==> config.mk <==
export PLATFORM = ihp-sg13g2
export DESIGN_NAME = icache_refill
export DESIGN_NICKNAME = d
export VERILOG_FILES = /design/src/rtl/icache_refill_pkg.sv /design/src/rtl/icache_refill.sv
export SDC_FILE = /design/constraint.sdc
export NUM_CORES = 1
export LEC_CHECK = 0
export BUFFER_PORTS_ARGS = -buffer_cell sg13g2_buf_2
export CAP_MARGIN = 10
export CORE_MARGIN = 20
export CORE_UTILIZATION = 50
export CTS_CLUSTER_DIAMETER = 30
export DETAILED_ROUTE_END_ITERATION = 10
export HOLD_SLACK_MARGIN = 0.1
export PLACE_DENSITY_LB_ADDON = 0.3
export SYNTH_ARGS = -nofsm -noshare
export SYNTH_HDL_FRONTEND = slang
export SYNTH_SLANG_ARGS = --single-unit
==> constraint.sdc <==
create_clock -name clk -period 1.93 [get_ports clk]
set_clock_uncertainty 0.2 [all_clocks]
set_input_delay 0.4825 -clock clk [delete_from_list [all_inputs] [get_ports clk]]
set_output_delay 0.4825 -clock clk [all_outputs]
set_load 0.01 [all_outputs]
==> src/rtl/icache_refill_pkg.sv <==
// Shared instruction-cache constants and refill FSM state encodings.
// Block geometry is derived from the instruction count per block.
package icache_refill_pkg;

    localparam int ICACHE_BLK_INSTR = 4;
    localparam int ICACHE_ADDR_W    = 32;
    localparam int ICACHE_BLK_BYTES = 4 * ICACHE_BLK_INSTR;
    localparam int ICACHE_BLK_W     = 32 * ICACHE_BLK_INSTR;
    localparam int ICACHE_OFF_W     = $clog2(ICACHE_BLK_BYTES);

    typedef enum logic [1:0] {
        ST_IDLE     = 2'd0,
        ST_WAIT_GNT = 2'd1,
        ST_READ     = 2'd2,
        ST_DONE     = 2'd3
    } refill_state_t;

endpackage

==> src/rtl/icache_refill.sv <==
// Refill engine: on a miss, reads one cache block byte-wise from the shared RAM port and strobes it into the cache.
// Latency: miss-to-fill strobe is 3+BLK_BYTES cycles plus any grant wait.
// Backpressure: holds ram_req until granted; flush aborts the refill before DONE, no fill is issued.
module icache_refill
    import icache_refill_pkg::*;
#(
    parameter int BLK_INSTR = ICACHE_BLK_INSTR,
    parameter int ADDR_W    = ICACHE_ADDR_W
) (
    input  logic                     clk,
    input  logic                     rst_in,
    input  logic                     flush,
    input  logic                     miss,
    input  logic [ADDR_W-1:0]        if_ain,
    output logic                     ram_req,
    input  logic                     ram_gnt,
    output logic [ADDR_W-1:0]        ram_a,
    input  logic [7:0]               ram_din,
    output logic                     mem_in_en,
    output logic [ADDR_W-1:0]        mem_ain,
    output logic [32*BLK_INSTR-1:0]  mem_din
);

    localparam int BLK_BYTES = 4 * BLK_INSTR;
    localparam int BLK_W     = 32 * BLK_INSTR;
    localparam int OFF_W     = $clog2(BLK_BYTES);
    localparam int CNT_W     = OFF_W + 1;

    refill_state_t         state;
    refill_state_t         state_nxt;
    logic [CNT_W-1:0]      cnt;
    logic [ADDR_W-1:0]     base;
    logic [BLK_W-1:0]      blk;
    logic                  cnt_last;
    logic                  accept;

    assign cnt_last = (cnt == CNT_W'(BLK_BYTES));
    assign accept   = miss && !flush;

    always_ff @(posedge clk or negedge rst_in) begin
        if (!rst_in) begin
            state <= ST_IDLE;
        end else begin
            state <= state_nxt;
        end
    end

    always_comb begin
        state_nxt = state;
        ram_req   = 1'b0;
        ram_a     = '0;
        mem_in_en = 1'b0;
        case (state)
            ST_IDLE: begin
                if (accept) begin
                    state_nxt = ST_WAIT_GNT;
                end
            end
            ST_WAIT_GNT: begin
                ram_req = 1'b1;
                if (flush) begin
                    state_nxt = ST_IDLE;
                end else if (ram_gnt) begin
                    state_nxt = ST_READ;
                end
            end
            ST_READ: begin
                ram_req = 1'b1;
                // The final READ cycle only captures the last lane; no new address goes out.
                if (!cnt_last) begin
                    ram_a = base + ADDR_W'(cnt);
                end
                if (flush) begin
                    state_nxt = ST_IDLE;
                end else if (cnt_last) begin
                    state_nxt = ST_DONE;
                end
            end
            ST_DONE: begin
                // The data is genuine memory content, so a flush here still fills.
                mem_in_en = 1'b1;
                state_nxt = ST_IDLE;
            end
            default: begin
                state_nxt = ST_IDLE;
            end
        endcase
    end

    always_ff @(posedge clk or negedge rst_in) begin
        if (!rst_in) begin
            cnt  <= '0;
            base <= '0;
            blk  <= '0;
        end else begin
            case (state)
                ST_IDLE: begin
                    if (accept) begin
                        base <= if_ain & ~ADDR_W'(BLK_BYTES - 1);
                        blk  <= '0;
                    end
                end
                ST_WAIT_GNT: begin
                    if (ram_gnt) begin
                        cnt <= '0;
                    end
                end
                ST_READ: begin
                    if (!cnt_last) begin
                        cnt <= cnt + CNT_W'(1);
                    end
                    // RAM returns data one cycle late, so lane cnt-1 is the one arriving now.
                    for (int i = 0; i < BLK_BYTES; i++) begin
                        if (cnt == CNT_W'(i + 1)) begin
                            blk[8*i +: 8] <= ram_din;
                        end
                    end
                end
                default: begin
                end
            endcase
        end
    end

    assign mem_ain = base;
    assign mem_din = blk;

endmodule

==> metrics.md, run 1 <==
| Metric | Value |
|---|---|
| Fin crit share | `117%` |
| # rows | `42` |
| Tightest Pin Transition | `0.570 ns` |
| Sequential share of the synthesized area | `58.5%` |
| Placer Congestion | `0.623` |
| I/O pin cnt | `239` |
| Remaining antenna violation count | `0` |
| Vias in the first global route | `6099` |
| Pins over their fanout limit | `1` |
| Final-stage net count | `1008` |
| Post-route cell area | `18200 sq um` |
| Largest net degree at the start of global routing | `17` |
| Seq pwr share | `52.2%` |
| Hold Vio Cnt, Final | `0` |
| Layout area overhead | `33.7%` |
| Worst Hold Class | `in2reg` |
| Combinational Power Share | `10.8%` |
| Startpoint class of the critical path | `flop` |
| Dpl hpwl | `24900 um` |
| Net switching power | `1.76 mW` |
| Result of the run | `finished with violations` |
| Post-Route WL | `33100 um` |
| Clk pin slew, worst setup/hold paths | `0.03 ns` |
| Metal4 routed WL | `932 um` |
| CTS tree | `built` |
| Routed Metal2 length | `17600 um` |
| Avg Cell Area, Syn | `23.1 sq um` |
| Area of placed instances | `15700 sq um` |
| Crit-path slowest cell | `or4_1` |
| DRT iter0 DRCs | `363` |
| WP data required | `1.25 ns` |
| PwrDens | `531 nW/um^2` |
| Max-cap violation count | `0` |
| Core area | `26100 sq um` |
| RSZ-0062 raised after global routing | `true` |
| Clk root buf | `buf_8` |
| Distinct cells, synth | `30` |
| Reg area | `8010 sq um` |
| Violated checks | `fanout limit, setup timing` |
| Clock sink total | `163` |
| # Taps | `0` |
| Top Family by Delay on Critical Path | `simple AND/OR/NAND/NOR gates` |
| Clock power frac | `36.9%` |
| Grt total ovfl | `0` |
| Setup WS post-layout | `-0.327 ns` |
| Final Util | `69.8%` |
| # H-tree levels | `5` |
| Internal | `7.92 mW` |
| Kind of critical path | `reg2out` |
| Wire length per cell | `34.3 um` |
| Worst slew margin | `77.3%` |
| Initial antenna violation count | `0` |
| Die area | `42100 sq um` |
| Layout cell share with drive strength beyond 1 | `38.1%` |
| CTS Buf Count | `49` |
| Number of synthesized register bits | `163` |
| CP Max Fanout | `4` |
| Via count | `5811` |
| WL Metal3 | `14600 um` |
| Max incr delay on CP | `0.25 ns` |
| First-pass GRT wire length | `48200 um` |
| DIE WIDTH | `205 um` |
| DRC Markers | `0` |
| Via-to-Cell Ratio | `6.03` |
| Gr usage total | `10.2%` |
| Die height | `205 um` |
| Tmin final | `2.26 ns` |
| CP cell instances | `nand4_1 > buf_1 > buf_2 > or4_1 > nor3_2 > mux2_1 > buf_2` |
| Peak VDD IR | `13.3 mV` |
| Peak Freq | `443 MHz` |
| Area of the multi-input gates | `4920 sq um` |
| Initial Util | `52.2%` |
| Antenna diodes | `0` |
| Skew-Pair Late Insertion Delay | `0.37 ns` |
| Switching Share | `18.2%` |
| Min Hold Slack | `0.114 ns` |
| Ys Warns | `1` |
| Leakage power | `662 nW` |
| Fill count | `1093` |
| Slew Viols, Final | `0` |
| Most used cell, CP | `buf_2` |
| WP buf/inv | `3` |
| Pre-antenna DRT Iters | `4` |
| CP endpoint kind | `primary output` |
| Syn Inst Count | `590` |
| Crit path arrival time | `1.57 ns` |
| Mapped Area | `13600 sq um` |
| Port-buffer cells | `230` |
| # setup viols final | `23` |
| Clock buffer depth | `3` |
[logic make-up after synthesis]
logic type | after synthesis | share of synthesized area, %
AOI/OAI and AO/OA | 37 | 2.58
and+or+nand+nor | 133 | 9.10
DFF | 163 | 58.5
muxes | 159 | 21.1
other | 1 | 0.0532
buffers and inverters | 79 | 6.66
xor gates and xnor gates | 18 | 1.92
[registers in the layout, indices dropped and copies added, names as in the netlist]
name     count
state        2
mem_ain     28
cnt          5
mem_din    128
[placed cells by master, fill, tap and decap left out, types with 16 or more instances in the layout]
master and n:
nand2_1 20, buf_2 251, dfrbpq_1 147, mux2_1 159, and2_1 24, dlygate4sd3_1 26, buf_16 16, inv_1 16
a21oi_1 16, dfrbpq_2 16, buf_1 92, nor2_1 25, buf_8 42
[per-layer routing]
| layer | GRT usage, % | up-vias | share of wire [%] |
|---|---|---|---|
| Metal1 | - | 2900 | - |
| Metal2 | 25.8 | 2772 | 53 |
| Metal3 | 15.9 | 137 | 44 |
| Metal4 | 0.294 | 2 | 2.8 |
| Metal5 | 0 | - | 0.0030 |
[what timing repair did]
item,in CTS,in global routing
endpoints found under the hold margin,27,0
endpoints found under the setup margin,30,68
gates resized for setup,37,52
hold buffers,26,0
pin swaps,12,27
setup buffers,22,17
[worst reg2reg max path: cells and delay by family, from the launching register on]
| kind | cells | stage delay (ns) |
|---|---|---|
| buf+inv | 3 | 0.38 |
| mux | 1 | 0.26 |
| compound gates | 1 | 0.45 |
| flops | 1 | 0.21 |
| simple gates | 1 | 0.08 |
[metrics by stage]
| step | setup TNS [ns] | instances | power [mW] | worst slack, ns |
|---|---|---|---|---|
| after floorplan | 0 | 593 | 5.59 | 0.120 |
| after global placement | -0.00760 | 852 | 5.97 | -0.00387 |
| after global routing | -6.39 | 964 | 9.96 | -0.395 |
| final | -4.54 | 964 | 9.68 | -0.327 |
| after detailed placement | -0.000874 | 852 | 6.00 | -0.000874 |
| after CTS | -4.74 | 952 | 9.64 | -0.312 |
[final timing paths]
path / startpoint / to / slack [ns] / depth (start not counted)
worst max-delay path: mem_ain[14]$_DFFE_PN0P_ / ram_a[30] / -0.33 / 7
max in group asynchronous: rst_in / mem_din[3]$_DFFE_PN0P_ / 0.82 / 3
worst min register to register: mem_din[103]$_DFFE_PN0P_ / mem_din[103]$_DFFE_PN0P_ / 0.11 / 1
min in group asynchronous: rst_in / mem_ain[12]$_DFFE_PN0P_ / 0.16 / 1
worst min-delay path: if_ain[14] / mem_ain[14]$_DFFE_PN0P_ / 0.11 / 2
worst max register to register: state[0]$_DFFE_PN0P_ / mem_din[95]$_DFFE_PN0P_ / 0.24 / 6
[synth_stat cells, drive strengths merged]
cell type / n / area [sq um]
a21o: 3 / 38.1
a21oi: 21 / 191
a221oi: 1 / 14.5
and2: 24 / 218
and3: 2 / 25.4
and4: 1 / 14.5
buf: 66 / 838
dfrbpq: 163 / 7990
inv: 13 / 70.8
mux2: 159 / 2880
nand2: 21 / 152
nand2b: 4 / 36.3
nand3: 8 / 72.6
nand4: 7 / 76.2
nor2: 33 / 240
nor2b: 3 / 27.2
nor3: 12 / 116
nor4: 12 / 185
o21ai: 12 / 109
or2: 1 / 9.07
or3: 2 / 25.4
or4: 3 / 43.5
tielo: 1 / 7.26
xnor2: 12 / 174
xor2: 6 / 87.1
[power by group through the flow]
stage	sequential [mW]	combinational, mW	clock (mW)
after floorplan	5.12	0.469	0
after global placement	5.07	0.902	0
after detailed placement	5.08	0.922	0
after CTS	5.04	0.999	3.59
after global routing	5.08	1.13	3.75
final	5.06	1.05	3.58
[area by class of cell]
cell class | count | area share (%)
Tie cell | 4 | 0.159
Clock inverter | 3 | 0.0895
Inverter | 13 | 0.388
Sequential cell | 163 | 43.9
Clock buffer | 49 | 8.25
Multi-Input combinational cell | 347 | 27.0
Timing Repair Buffer | 385 | 20.2
No activity file was read; power rests on OpenSTA's default activity.
==> inputs of run 2 (changes only) <==
--- a/config.mk
+++ b/config.mk
@@ -8,7 +8,7 @@
 export BUFFER_PORTS_ARGS = -buffer_cell sg13g2_buf_2
 export CAP_MARGIN = 10
 export CORE_MARGIN = 20
-export CORE_UTILIZATION = 50
+export CORE_UTILIZATION = 34
 export CTS_CLUSTER_DIAMETER = 30
 export DETAILED_ROUTE_END_ITERATION = 10
 export HOLD_SLACK_MARGIN = 0.1
==> run 2 against run 1 <==
  * The run still ends with fanout limit, setup timing unresolved
  * Worst setup slack better by 0.060 ns
  * Combinational power increased by 8%
  * Sequential share of layout area down 0.57 points
  * Cell area rose by 1.2%
  * Clock power hardly changed
  * Worst hold slack worse by 0.0011 ns
  * Routed wire length rose by 3.8%
  * Count of clock-buffer cells in the layout unchanged
  * Fmax up 2.7%
  * Total power is 0.98% higher
  * Sequential power hardly changed
  * Largest cell class unchanged
  * Highest routed layer is now Metal4
==> metrics.md, run 2 (synthesis results as in run 1) <==
| Metric | Value |
|---|---|
| Initial Util | `34.8%` |
| Clock sink total | `163` |
| Die area | `57700 sq um` |
| Tmin final | `2.20 ns` |
| CTS Buf Count | `49` |
| # H-tree levels | `5` |
| Total Power | `9.78 mW` |
| Core area | `39200 sq um` |
| DRT iter0 DRCs | `242` |
| Reg2reg end | `mem_din[126]$_DFFE_PN0P_` |
| Placer Congestion | `0.583` |
| Initial antenna violation count | `0` |
| Setup WS pre-CTS | `-0.00384 ns` |
| Worst slew margin | `75.2%` |
| Via count | `5710` |
| Die height | `240 um` |
| CTS tree | `built` |
| Fin crit share | `114%` |
| Vias in the first global route | `6154` |
| Hold Vio Cnt, Final | `0` |
| Largest register FFs | `128` |
| Wire length per cell | `35.1 um` |
| Peak Freq | `455 MHz` |
| Largest net degree at the start of global routing | `17` |
| DIE WIDTH | `240 um` |
| Tightest Pin Transition | `0.621 ns` |
| Area of placed instances | `15700 sq um` |
| DRC Markers | `0` |
| Most frequent cells in the layout | `buf_2 (261), mux2_1 (159), dfrbpq_1 (151)` |
| # rows | `52` |
| Dpl hpwl | `26100 um` |
| Fill count | `2204` |
| Clk root buf | `buf_8` |
| First-pass GRT wire length | `49700 um` |
| Kind of critical path | `reg2out` |
| WP data required | `1.25 ns` |
| Violated checks | `fanout limit, setup timing` |
| Startpoint class of the critical path | `flop` |
| Clk pin slew, worst setup/hold paths | `0.03 ns` |
| Crit path arrival time | `1.51 ns` |
| Final Util | `47.0%` |
| Hold Startpoint | `mem_din[64]$_DFFE_PN0P_` |
| FF-to-FF path depth | `15` |
| CP endpoint kind | `primary output` |
| Most common cell after layout, fill and taps aside | `buf_2` |
| Gr usage total | `7.74%` |
| Setup WS post-layout | `-0.267 ns` |
| Layout cell share with drive strength beyond 1 | `38.8%` |
| RSZ-0062 raised after global routing | `true` |
| Max-cap violation count | `0` |
| Worst Hold Class | `reg2reg` |
| # Taps | `0` |
| Antenna diodes | `0` |
| Result of the run | `finished with violations` |
| Post-Route WL | `34300 um` |
| Setup crit end | `ram_a[31]` |
| Grt total ovfl | `0` |
| Pins over their fanout limit | `1` |
| Peak VDD IR | `10.2 mV` |
| Pre-antenna DRT Iters | `4` |
| PwrDens | `530 nW/um^2` |
| Final-stage net count | `1022` |
| Remaining antenna violation count | `0` |
| FF-to-FF setup slack | `-0.06 ns` |
| Post-route cell area | `18500 sq um` |
| Crit path from | `mem_ain[17]$_DFFE_PN0P_` |
| I/O pin cnt | `239` |
| Setup TNS | `-4.97 ns` |
| # setup viols final | `36` |
| Clock buffer depth | `3` |
| CP Max Fanout | `2` |
| Port-buffer cells | `230` |
| Leakage power | `1460 nW` |
| Skew-Pair Late Insertion Delay | `0.36 ns` |
| Layout area overhead | `35.3%` |
| RR Startpoint | `cnt[0]$_DFFE_PN0P_` |
| Slew Viols, Final | `0` |
| Via-to-Cell Ratio | `5.84` |
-- run 2: cell types whose count changed in the layout (fill, tap and decap cells not counted), sizes merged --
cell         previous run  this run
dlygate4sd3            26        27
buf                   408       421
-- run 2: how the worst min path moves through the flow --
stage          cells after the start                       to  slack (ns)
2_1_floorplan                      1   mem_din[0]$_DFFE_PN0P_        0.12
3_3_place_gp                       1  mem_din[70]$_DFFE_PN0P_        0.11
3_5_place_dp                       1  mem_din[72]$_DFFE_PN0P_        0.11
4_1_cts                            2   mem_ain[5]$_DFFE_PN0P_        0.10
5_1_grt                            2  mem_ain[22]$_DFFE_PN0P_        0.11
6_report                           1  mem_din[64]$_DFFE_PN0P_        0.11
-- run 2: worst max-delay path: stages (launching register included) --
cell	delay [ns]
dfrbpq_1	0.18
buf_2	0.08
nand4_1	0.15
or4_1	0.26
buf_4	0.10
nor3_2	0.10
mux2_1	0.18
buf_2	0.10
-- run 2: layout make-up --
type / instances / area [sq um] / share of cell area (%)
repair buffers: 399 / 3900 / 21.1
clock inverters: 3 / 16.3 / 0.0885
clock buffers: 49 / 1500 / 8.15
inverters: 13 / 70.8 / 0.383
multi-input cells: 347 / 4930 / 26.7
tie cells: 4 / 29.0 / 0.157
flip-flops and latches: 163 / 8010 / 43.4
-- run 2: what timing repair did --
item / in CTS / in global routing
setup endpoints to repair: 30 / 69
hold endpoints to repair: 28 / 0
pin swaps: 27 / 23
hold buffers: 27 / 0
gates resized for setup: 76 / 21
setup buffers: 25 / 20
-- run 2: layer usage --
| layer | track usage [%] | part of all wire (%) | wire length, um |
|---|---|---|---|
| Metal2 | 18.2 | 51 | 17400 |
| Metal3 | 13.2 | 48 | 16400 |
| Metal4 | 0.0451 | 1.6 | 543 |
| Metal5 | 0 | 0 | 0 |
-- run 2: power breakdown --
part,switching [mW],internal [mW]
clock network,1.15,2.46
registers,0.113,4.93
logic,0.557,0.572
total,1.82,7.96
-- run 2: stage by stage --
stage,hold WS [ns],instances
5_1_grt,0.112,978
3_5_place_dp,0.109,859
4_1_cts,0.105,962
2_1_floorplan,0.125,593
3_3_place_gp,0.109,859
6_report,0.113,978
